===== config.mk =====
export PLATFORM = ihp-sg13g2
export DESIGN_NAME = seq_divider
export DESIGN_NICKNAME = d
export VERILOG_FILES = /design/src/rtl/div_pkg.sv /design/src/rtl/sub_borrow.sv /design/src/rtl/seq_divider.sv
export SDC_FILE = /design/constraint.sdc
export NUM_CORES = 1
export LEC_CHECK = 0
export ABC_AREA = 1
export BUFFER_PORTS_ARGS = -buffer_cell sg13g2_buf_2
export CAP_MARGIN = 20
export CORE_MARGIN = 22
export CORE_UTILIZATION = 63
export DETAILED_ROUTE_END_ITERATION = 8
export GPL_TIMING_DRIVEN = 0
export PLACE_DENSITY_LB_ADDON = 0.3
export SLEW_MARGIN = 20
export SYNTH_ARGS = -nofsm -noshare
export SYNTH_HDL_FRONTEND = slang
export SYNTH_SLANG_ARGS = --single-unit

===== constraint.sdc =====
create_clock -name Clk -period 5.8 [get_ports Clk]
set_input_delay 0.58 -clock Clk [delete_from_list [all_inputs] [get_ports Clk]]
set_output_delay 0.58 -clock Clk [all_outputs]
set_load 0.01 [all_outputs]

===== src/rtl/div_pkg.sv =====
// Shared definitions for the iterative divider.
//   div_state_t : control FSM state encoding (IDLE, RUN, DONE)
//   DIV_ZERO_Q  : quotient reported for a zero divisor (all ones); 64 bits wide
//                 so any divider up to WIDTH=64 can take its low WIDTH bits.
package div_pkg;

  typedef enum logic [1:0] {
    IDLE = 2'd0,
    RUN  = 2'd1,
    DONE = 2'd2
  } div_state_t;

  localparam logic [63:0] DIV_ZERO_Q = '1;

endpackage : div_pkg


===== src/rtl/sub_borrow.sv =====
// Ripple subtract-with-borrow: Diff = A - B (mod 2**W), BorrowOut = 1 when A < B.
// Built as a chain of 1-bit full subtractors, the mirror of the ALU's full-adder chain.
// Ports:
//   A, B       in   W  minuend, subtrahend
//   Diff       out  W  difference
//   BorrowOut  out  1  borrow out of the most significant stage
module sub_borrow #(
  parameter int W = 33
) (
  input  logic [W-1:0] A,
  input  logic [W-1:0] B,
  output logic [W-1:0] Diff,
  output logic         BorrowOut
);

  // borrowChain[i] is the borrow into stage i; no borrow enters stage 0.
  logic [W:0] borrowChain;

  assign borrowChain[0] = 1'b0;

  for (genvar i = 0; i < W; i++) begin : gStage
    assign Diff[i]          = A[i] ^ B[i] ^ borrowChain[i];
    // Borrow when the subtrahend bit beats the minuend bit, or when they are
    // equal and a borrow is already propagating in.
    assign borrowChain[i+1] = (~A[i] & B[i]) | (~(A[i] ^ B[i]) & borrowChain[i]);
  end

  assign BorrowOut = borrowChain[W];

endmodule : sub_borrow


===== src/rtl/seq_divider.sv =====
// Iterative unsigned restoring divider: one quotient bit per clock.
// Driven through a Start/Busy/Done handshake by the ALU control FSM.
// Ports:
//   Clk        in   1      rising-edge clock
//   ResetN     in   1      synchronous active-low reset
//   Start      in   1      request; accepted only in IDLE or DONE
//   DataA      in   WIDTH  dividend, captured on accepted Start
//   DataB      in   WIDTH  divisor, captured on accepted Start
//   Busy       out  1      operation in progress
//   Done       out  1      one-cycle pulse, results valid
//   DivByZero  out  1      valid with Done: captured divisor was zero
//   Quotient   out  WIDTH  held from Done until the next accepted Start
//   Remainder  out  WIDTH  held from Done until the next accepted Start
module seq_divider
  import div_pkg::*;
#(
  parameter int WIDTH = 32,
  parameter int CNT_W = 6
) (
  input  logic             Clk,
  input  logic             ResetN,
  input  logic             Start,
  input  logic [WIDTH-1:0] DataA,
  input  logic [WIDTH-1:0] DataB,
  output logic             Busy,
  output logic             Done,
  output logic             DivByZero,
  output logic [WIDTH-1:0] Quotient,
  output logic [WIDTH-1:0] Remainder
);

  div_state_t       state;
  logic [WIDTH-1:0] qReg;      // dividend shifting out, quotient shifting in
  logic [WIDTH:0]   rReg;      // partial remainder
  logic [WIDTH:0]   dReg;      // zero-extended divisor
  logic [CNT_W-1:0] cnt;       // iterations left
  logic             zeroPend;  // accepted op had a zero divisor

  logic [WIDTH:0]   rShift;
  logic [WIDTH:0]   diff;
  logic [WIDTH:0]   rNext;
  logic [WIDTH-1:0] qNext;
  logic             borrow;
  logic             accept;
  logic             unusedRegMsb;

  // Bring the next dividend bit into the partial remainder, then trial-subtract.
  assign rShift = {rReg[WIDTH-1:0], qReg[WIDTH-1]};

  sub_borrow #(.W(WIDTH + 1)) uSub (
    .A        (rShift),
    .B        (dReg),
    .Diff     (diff),
    .BorrowOut(borrow)
  );

  // Restore on borrow; otherwise keep the difference and retire a 1.
  assign rNext = borrow ? rShift : diff;
  assign qNext = {qReg[WIDTH-2:0], ~borrow};

  assign accept = Start && (state == IDLE || state == DONE);

  // The remainder never exceeds the divisor, so its top bit is never shifted on.
  assign unusedRegMsb = rReg[WIDTH];

  assign Busy = (state == RUN);
  assign Done = (state == DONE);

  // NOTE: reset is synchronous here, so it lives inside the clocked branch
  // and not in the sensitivity list; it also abandons an operation in flight.
  always_ff @(posedge Clk) begin
    if (!ResetN) begin
      // NOTE: non-blocking assignments for every register so all state
      // updates use the values from before the edge, regardless of order.
      state     <= IDLE;
      qReg      <= '0;
      rReg      <= '0;
      dReg      <= '0;
      cnt       <= '0;
      zeroPend  <= 1'b0;
      DivByZero <= 1'b0;
      Quotient  <= '0;
      Remainder <= '0;
    end else if (accept) begin
      qReg      <= DataA;
      dReg      <= {1'b0, DataB};
      rReg      <= '0;
      cnt       <= CNT_W'(WIDTH);
      zeroPend  <= (DataB == '0);
      DivByZero <= 1'b0;
      state     <= RUN;
    end else begin
      case (state)
        RUN: begin
          if (zeroPend) begin
            // Zero divisor: one RUN cycle, no iterations; dividend is still in qReg.
            Quotient  <= DIV_ZERO_Q[WIDTH-1:0];
            Remainder <= qReg;
            DivByZero <= 1'b1;
            state     <= DONE;
          end else begin
            qReg <= qNext;
            rReg <= rNext;
            cnt  <= cnt - 1'b1;
            if (cnt == CNT_W'(1)) begin
              Quotient  <= qNext;
              Remainder <= rNext[WIDTH-1:0];
              state     <= DONE;
            end
          end
        end
        IDLE, DONE: state <= IDLE;
        default:    state <= IDLE;
      endcase
    end
  end

endmodule : seq_divider

After elaboration in Yosys (flattened, before gate mapping)
Cells that the tools add are included.
{"block": "word_totals", "reg_bits": 170, "latchBits": 0, "ram_bits": 0, "rom_bits": 0, "out_inout_bits": 67, "word_cells": 271, "mem_count": 0}
{"block": "op_classes", "add_sub_neg": 1, "multipliers": 0, "n_div": 0, "order_cmp": 0, "eq_ne": 5, "shifts": 0, "mux": 15, "bitwise_logic": 227, "reduce_logical": 12}
{"cell": "32-bit 2-to-1 mux", "n": 8}
{"cell": "1-bit NOT", "n": 69}
{"cell": "1-bit AND", "n": 64}
{"cell": "1-bit XOR", "n": 63}
{"cell": "32-bit zero test", "n": 1}
{"cell": "1-bit OR", "n": 31}
{"cell": "6-bit 2-to-1 mux", "n": 3}
{"cell": "6-bit by 1-bit equality test with 1-bit output, second input constant", "n": 1}
{"cell": "2-bit AND reduction", "n": 3}
{"cell": "6-bit by 1-bit subtractor with 6-bit output, second input constant", "n": 1}
{"cell": "2-bit 2-to-1 mux", "n": 2}
{"cell": "4-bit by 1-bit inequality test with 1-bit output, second input constant", "n": 1}
{"cell": "2-bit nonzero test", "n": 2}
{"cell": "3-bit AND reduction", "n": 1}
{"cell": "3-bit OR reduction", "n": 1}
{"cell": "2-bit by 1-bit equality test with 1-bit output, second input constant", "n": 1}
{"cell": "2-bit equality test, second input constant", "n": 1}
{"cell": "2-bit zero test", "n": 1}
{"cell": "1-bit 2-to-1 mux", "n": 2}
{"cell": "2-bit by 1-bit inequality test with 1-bit output, second input constant", "n": 1}
{"cell": "2-bit OR reduction", "n": 1}
{"cell": "1-bit logical AND", "n": 1}
{"cell": "1-bit logical OR", "n": 1}

Depth between registers and ports, before layout
{"block": "depth", "word_depth": 69, "mapped_depth": 70}

Hierarchy
Synthesis repeated with hierarchy kept, for this count alone.
{"block": "hier_totals", "cells_unflattened": 1252, "hier_area_um2": 18034.1}
{"mod": "seq_divider", "n_inst": 1, "cells_each": 1086, "area_per_inst_um2": 16085.4, "seq_area_each_um2": 8328.1}
{"mod": "sub_borrow", "n_inst": 1, "cells_each": 166, "area_per_inst_um2": 1948.7, "seq_area_each_um2": 0.0}

Worst setup path before layout
Ideal clock, no wire load.
{"block": "synth_path", "path_kind": "register to register", "startpoint": "reg rReg[0]", "endpoint": "reg Remainder[10]", "setup_time_ns": 0.126, "t_arrival_ns": 3.475, "required_time_ns": 5.674, "setup_slack_ns": 2.199, "path_stages_with_launch": 71, "synth_period_minus_slack_ns": 3.601, "path_cell_list": "dfrbpq_1 -> inv_2 -> nor2_2 -> o21ai_1 -> nand2_2 -> nand2_2 -> nand2_2 -> nand2_2 -> nand2_2 -> nand2_2 -> nand2_2 -> nand2_2 -> nand2_2 -> nand2_2 -> nand2_2 -> nand2_2 -> nand2_2 -> nand2_2 -> [... 35 more ...] -> nand2_2 -> nand2_2 -> nand2_2 -> nand2_2 -> nand2_2 -> nand2_2 -> nand2_2 -> nand2_2 -> nand2_2 -> nand2_1 -> nand2_2 -> nand2_2 -> buf_8 -> buf_16 -> nand2_2 -> nand3_1 -> nand2_1 -> a21oi_1"}
{"block": "synth_between", "elab_chain_len": 68, "word_cells_on_any_way": 71}
{"item": "from (decl)", "line_no": "seq_divider.sv:34", "source": "logic [WIDTH:0] rReg;"}
{"item": "from (signal assigned)", "line_no": "seq_divider.sv:103", "source": "rReg <= rNext;"}
{"item": "1-bit XOR", "line_no": "sub_borrow.sv:25", "source": "assign borrowChain[i+1] = (~A[i] & B[i]) | (~(A[i] ^ B[i]) & borrowChain[i]);"}
{"item": "1-bit NOT", "line_no": "sub_borrow.sv:25"}
{"item": "1-bit AND", "line_no": "sub_borrow.sv:25"}
{"item": "1-bit OR (*)", "line_no": "sub_borrow.sv:25"}
{"item": "1-bit AND (*)", "line_no": "sub_borrow.sv:25"}
{"item": "1-bit OR (*)", "line_no": "sub_borrow.sv:25"}
{"item": "1-bit AND (*)", "line_no": "sub_borrow.sv:25"}
{"item": "1-bit OR (*)", "line_no": "sub_borrow.sv:25"}
{"item": "[... 52 more ...]"}
{"item": "1-bit AND", "line_no": "sub_borrow.sv:25"}
{"item": "1-bit OR", "line_no": "sub_borrow.sv:25"}
{"item": "1-bit AND", "line_no": "sub_borrow.sv:25"}
{"item": "1-bit OR", "line_no": "sub_borrow.sv:25"}
{"item": "1-bit AND", "line_no": "sub_borrow.sv:25"}
{"item": "32-bit 2-to-1 mux (*)", "line_no": "seq_divider.sv:58", "source": "assign rNext = borrow ? rShift : diff;"}
{"item": "32-bit 2-to-1 mux (*)", "line_no": "seq_divider.sv:105", "source": "if (cnt == CNT_W'(1)) begin"}
{"item": "32-bit 2-to-1 mux (*)", "line_no": "seq_divider.sv:95", "source": "if (zeroPend) begin"}
{"item": "to (signal assigned)", "line_no": "seq_divider.sv:98", "source": "Remainder <= qReg;"}
{"item": "to (signal assigned)", "line_no": "seq_divider.sv:107", "source": "Remainder <= rNext[WIDTH-1:0];"}
{"item": "to (decl)", "line_no": "seq_divider.sv:29", "source": "output logic [WIDTH-1:0] Remainder"}
Every way passes the cells marked *; elsewhere a longest branch is shown, timed or not. The select of a mux whose other input is x is not followed.
A chain may end at the register's enable or synchronous reset.

Final worst setup path
{"block": "layout_path", "startpoint": "reg qReg[31]", "endpoint": "reg Remainder[16]"}
{"block": "layout_between", "elab_chain_len": 68, "word_cells_on_any_way": 69}
{"item": "from (decl)", "line_no": "seq_divider.sv:33", "source": "logic [WIDTH-1:0] qReg;"}
{"item": "from (signal assigned)", "line_no": "seq_divider.sv:85", "source": "qReg <= DataA;"}
{"item": "from (signal assigned)", "line_no": "seq_divider.sv:102", "source": "qReg <= qNext;"}
{"item": "1-bit NOT (*)", "line_no": "sub_borrow.sv:25"}
{"item": "1-bit AND (*) (2 in series)", "line_no": "sub_borrow.sv:25"}
{"item": "1-bit OR (*)", "line_no": "sub_borrow.sv:25"}
{"item": "1-bit AND (*)", "line_no": "sub_borrow.sv:25"}
{"item": "1-bit OR (*)", "line_no": "sub_borrow.sv:25"}
{"item": "1-bit AND (*)", "line_no": "sub_borrow.sv:25"}
{"item": "1-bit OR (*)", "line_no": "sub_borrow.sv:25"}
{"item": "1-bit AND (*)", "line_no": "sub_borrow.sv:25"}
{"item": "[... 51 more ...]"}
{"item": "1-bit AND", "line_no": "sub_borrow.sv:25"}
{"item": "1-bit OR", "line_no": "sub_borrow.sv:25"}
{"item": "1-bit AND", "line_no": "sub_borrow.sv:25"}
{"item": "1-bit OR", "line_no": "sub_borrow.sv:25"}
{"item": "1-bit AND", "line_no": "sub_borrow.sv:25"}
{"item": "32-bit 2-to-1 mux (*)", "line_no": "seq_divider.sv:58"}
{"item": "32-bit 2-to-1 mux (*)", "line_no": "seq_divider.sv:105"}
{"item": "32-bit 2-to-1 mux (*)", "line_no": "seq_divider.sv:95"}
Marks and branches as above.

==> flow_metrics.env <==
export IMPL_power_frac_comb=0.164
export IMPL_worst_slack_ps=1180
export IMPL_syn_area_um2=16900
export IMPL_worst_path_most_repeated_cell="nand2_2"
export IMPL_syn2layout_area_growth_pct=26.6
export IMPL_min_from="Remainder[29]"
export IMPL_timing_rr_start="qReg[31]"
export IMPL_dp_worst_setup_slack_ps=1320
export IMPL_fin_crit_sh=0.796
export IMPL_tap_cells=0
export IMPL_wl_metal3_um=17300
export IMPL_ys_seq_elements=170
export IMPL_setup_violations=0
export IMPL_placed_area_um2=19800
export IMPL_hp_class="register to register"
export IMPL_drv_slew=0
export IMPL_routed_top_layer="Metal5"
export IMPL_wl_um=41700
export IMPL_worst_pin_slew_ps=518
export IMPL_cp_max_fo=8
export IMPL_crit_start="qReg[31]"
export IMPL_stdcell_count=1538
export IMPL_first_global_vias=8870
export IMPL_dieArea_um2=43100
export IMPL_antenna_cells=0
export IMPL_setup_worst_path_class="register to register"
export IMPL_synthDistinctLibCells=27
export IMPL_cts_buffers=49
export IMPL_grt_max_degree=17
export IMPL_core_area_um2=26500
export IMPL_setup_tns_ps=0
export IMPL_gp_congestion=0.530
export IMPL_cap_violations=0
export IMPL_metal2_length_um=21500
export IMPL_cts_htree_levels=5
export IMPL_clk_latency_ps=370
export IMPL_metal4_length_um=2930
export IMPL_grt_use_total=0.129
export IMPL_clkPwrFrac=0.348
export IMPL_io_pins=134
export IMPL_start_util=0.636
export IMPL_antenna_found_initial=0
export IMPL_layout_common_cells="dfrbpq_1, tiehi, a21oi_1"
export IMPL_dp_cells=1479
export IMPL_cts_setup_buffers=0
export IMPL_clk_path_buf_depth=3
export IMPL_syn_avg_cell_area_um2=15.2
export IMPL_cts_tree="done"
export IMPL_crit_path_top_delay_cell="dfrbpq_1"
export IMPL_syn_instance_count=1108
export IMPL_fin_skew_ps=9.25
export IMPL_seq_area_frac_synth=0.494
export IMPL_rrSetupSlack_ps=1180
export IMPL_portBuffers=132
export IMPL_hold_violations=0
export IMPL_internal_power_mw=2.72
export IMPL_ant_nets=0
export IMPL_clock_tree_root_cell="buf_8"
export IMPL_rsz0062_at_grt="false"
export IMPL_path_clk_slew_ps=30
export IMPL_violations="max-fanout violations"
export IMPL_holdWs_ps=300
export IMPL_fanout_violations=1
export IMPL_place_hpwl_um=33000
export IMPL_p_leak_nw=468
export IMPL_fmax_mhz=217
export IMPL_yosys_warnings=1
export IMPL_relSlewSlack=0.794
export IMPL_outcome="complete, but fails checks"
export IMPL_p_seq_frac=0.488
export IMPL_crit_path_end_kind="register"
export IMPL_peakVddDrop_v=0.00324
export IMPL_ys_flop_type="dfrbpq_1"
export IMPL_drtIter0Drc=574
export IMPL_num_vias=8977
export IMPL_post_drt_wl_per_cell_um=27.1
export IMPL_drc_errors=0
export IMPL_viasPerCell=5.84
export IMPL_arrival_ps=4860
export IMPL_grt_pass1_wl_um=62500
export IMPL_min_period_ps=4620
export IMPL_hold_buffers=0
export IMPL_nNetsFinal=1597
export IMPL_fp_dieH_um=208
export IMPL_startpoint_type="register"
export IMPL_fp_dieW_um=208
export IMPL_rows=43
export IMPL_swShare=0.220
export IMPL_cts_resized=0
export IMPL_design_area_um2=21400
export IMPL_power_switching_mw=0.770
export IMPL_grt_overflow=0
export IMPL_first_pass_iters=4
export IMPL_clock_sinks=170
export IMPL_slowest_delay_ps=230
export IMPL_layout_drive_gt1_share=0.182
export IMPL_required_ps=6040
export IMPL_powerDensity_nw_per_um2=163
==> cell families after synthesis <==
group                     Yosys count  share of synthesized area
and+or+nand+nor                   374                      0.197
DFF                               170                      0.494
other                               1                   0.000430
xor gates and xnor gates           61                     0.0525
buffers and inverters             193                     0.0784
AOI/OAI and AO/OA                 309                      0.178
==> cell usage after synthesis (2+ instances only) <==
cell | number | share of area
nand3_1 | 65 | 0.035
nor3_1 | 4 | 0.0022
xor2_1 | 29 | 0.025
a21oi_1 | 149 | 0.080
dfrbpq_1 | 170 | 0.49
a21o_1 | 10 | 0.0075
a221oi_1 | 19 | 0.016
nor2_1 | 16 | 0.0069
a22oi_1 | 32 | 0.021
nand2_1 | 122 | 0.052
nor4_1 | 8 | 0.0052
inv_1 | 118 | 0.038
nand2_2 | 89 | 0.057
nand2b_1 | 31 | 0.017
xnor2_1 | 32 | 0.028
and2_1 | 32 | 0.017
buf_1 | 66 | 0.028
nand4_1 | 3 | 0.0019
inv_2 | 2 | 0.00086
buf_2 | 3 | 0.0016
o21ai_1 | 99 | 0.053
nor2b_1 | 2 | 0.0011
buf_16 | 3 | 0.0081
==> per-stage QoR <==
step                power (mW)   util
detailed placement        2.27  0.747
finish                    3.49  0.805
global placement          2.23  0.727
floorplan                 2.12      -
global route              3.60  0.805
CTS                       3.48  0.805
==> final cells by class <==
cell class	count	area, um^2
clock buffer	49	1500
clock inverter	10	54.4
tie	170	1230
inverter	120	657
fill	1084	5170
sequential	170	8330
multi-input combinational	744	7210
buffer	73	666
timing repair buffer	202	1710
==> path summary, 6_finish.rpt <==
kind	endpoint	cells after the start
worst max-delay path	Remainder[16]	71
worst min-delay path	Remainder[29]	2
worst max register to register	Remainder[16]	71
worst min register to register	Remainder[29]	2
==> state kept, by name, summed over array words and instances (netlist names) <==
signal	count
cnt	6
qReg	32
state	2
zeroPend	1
DivByZero	1
dReg	32
Quotient	32
Remainder	32
rReg	32
==> worst max-delay path: cells and delay by family, from the launching register on <==
family / cells / cell delay [ps]
AOI/OAI and AO/OA: 2 / 210
buffers and inverters: 4 / 460
DFF: 1 / 230
and+or+nand+nor: 65 / 3570
==> power by group through the flow <==
stage | sequential, mW | clock, mW | combinational [mW]
after CTS | 1.70 | 1.22 | 0.559
after global routing | 1.71 | 1.27 | 0.623
final | 1.70 | 1.22 | 0.571
after floorplan | 1.70 | 0 | 0.414
after global placement | 1.71 | 0 | 0.514
after detailed placement | 1.72 | 0 | 0.550
==> metal layers <==
layer | up-vias | GRT usage
Metal5 | - | 0
Metal4 | 4 | 0.0104
Metal2 | 4053 | 0.334
Metal3 | 409 | 0.189
Metal1 | 4511 | -
No activity file was read; power rests on OpenSTA's default activity.
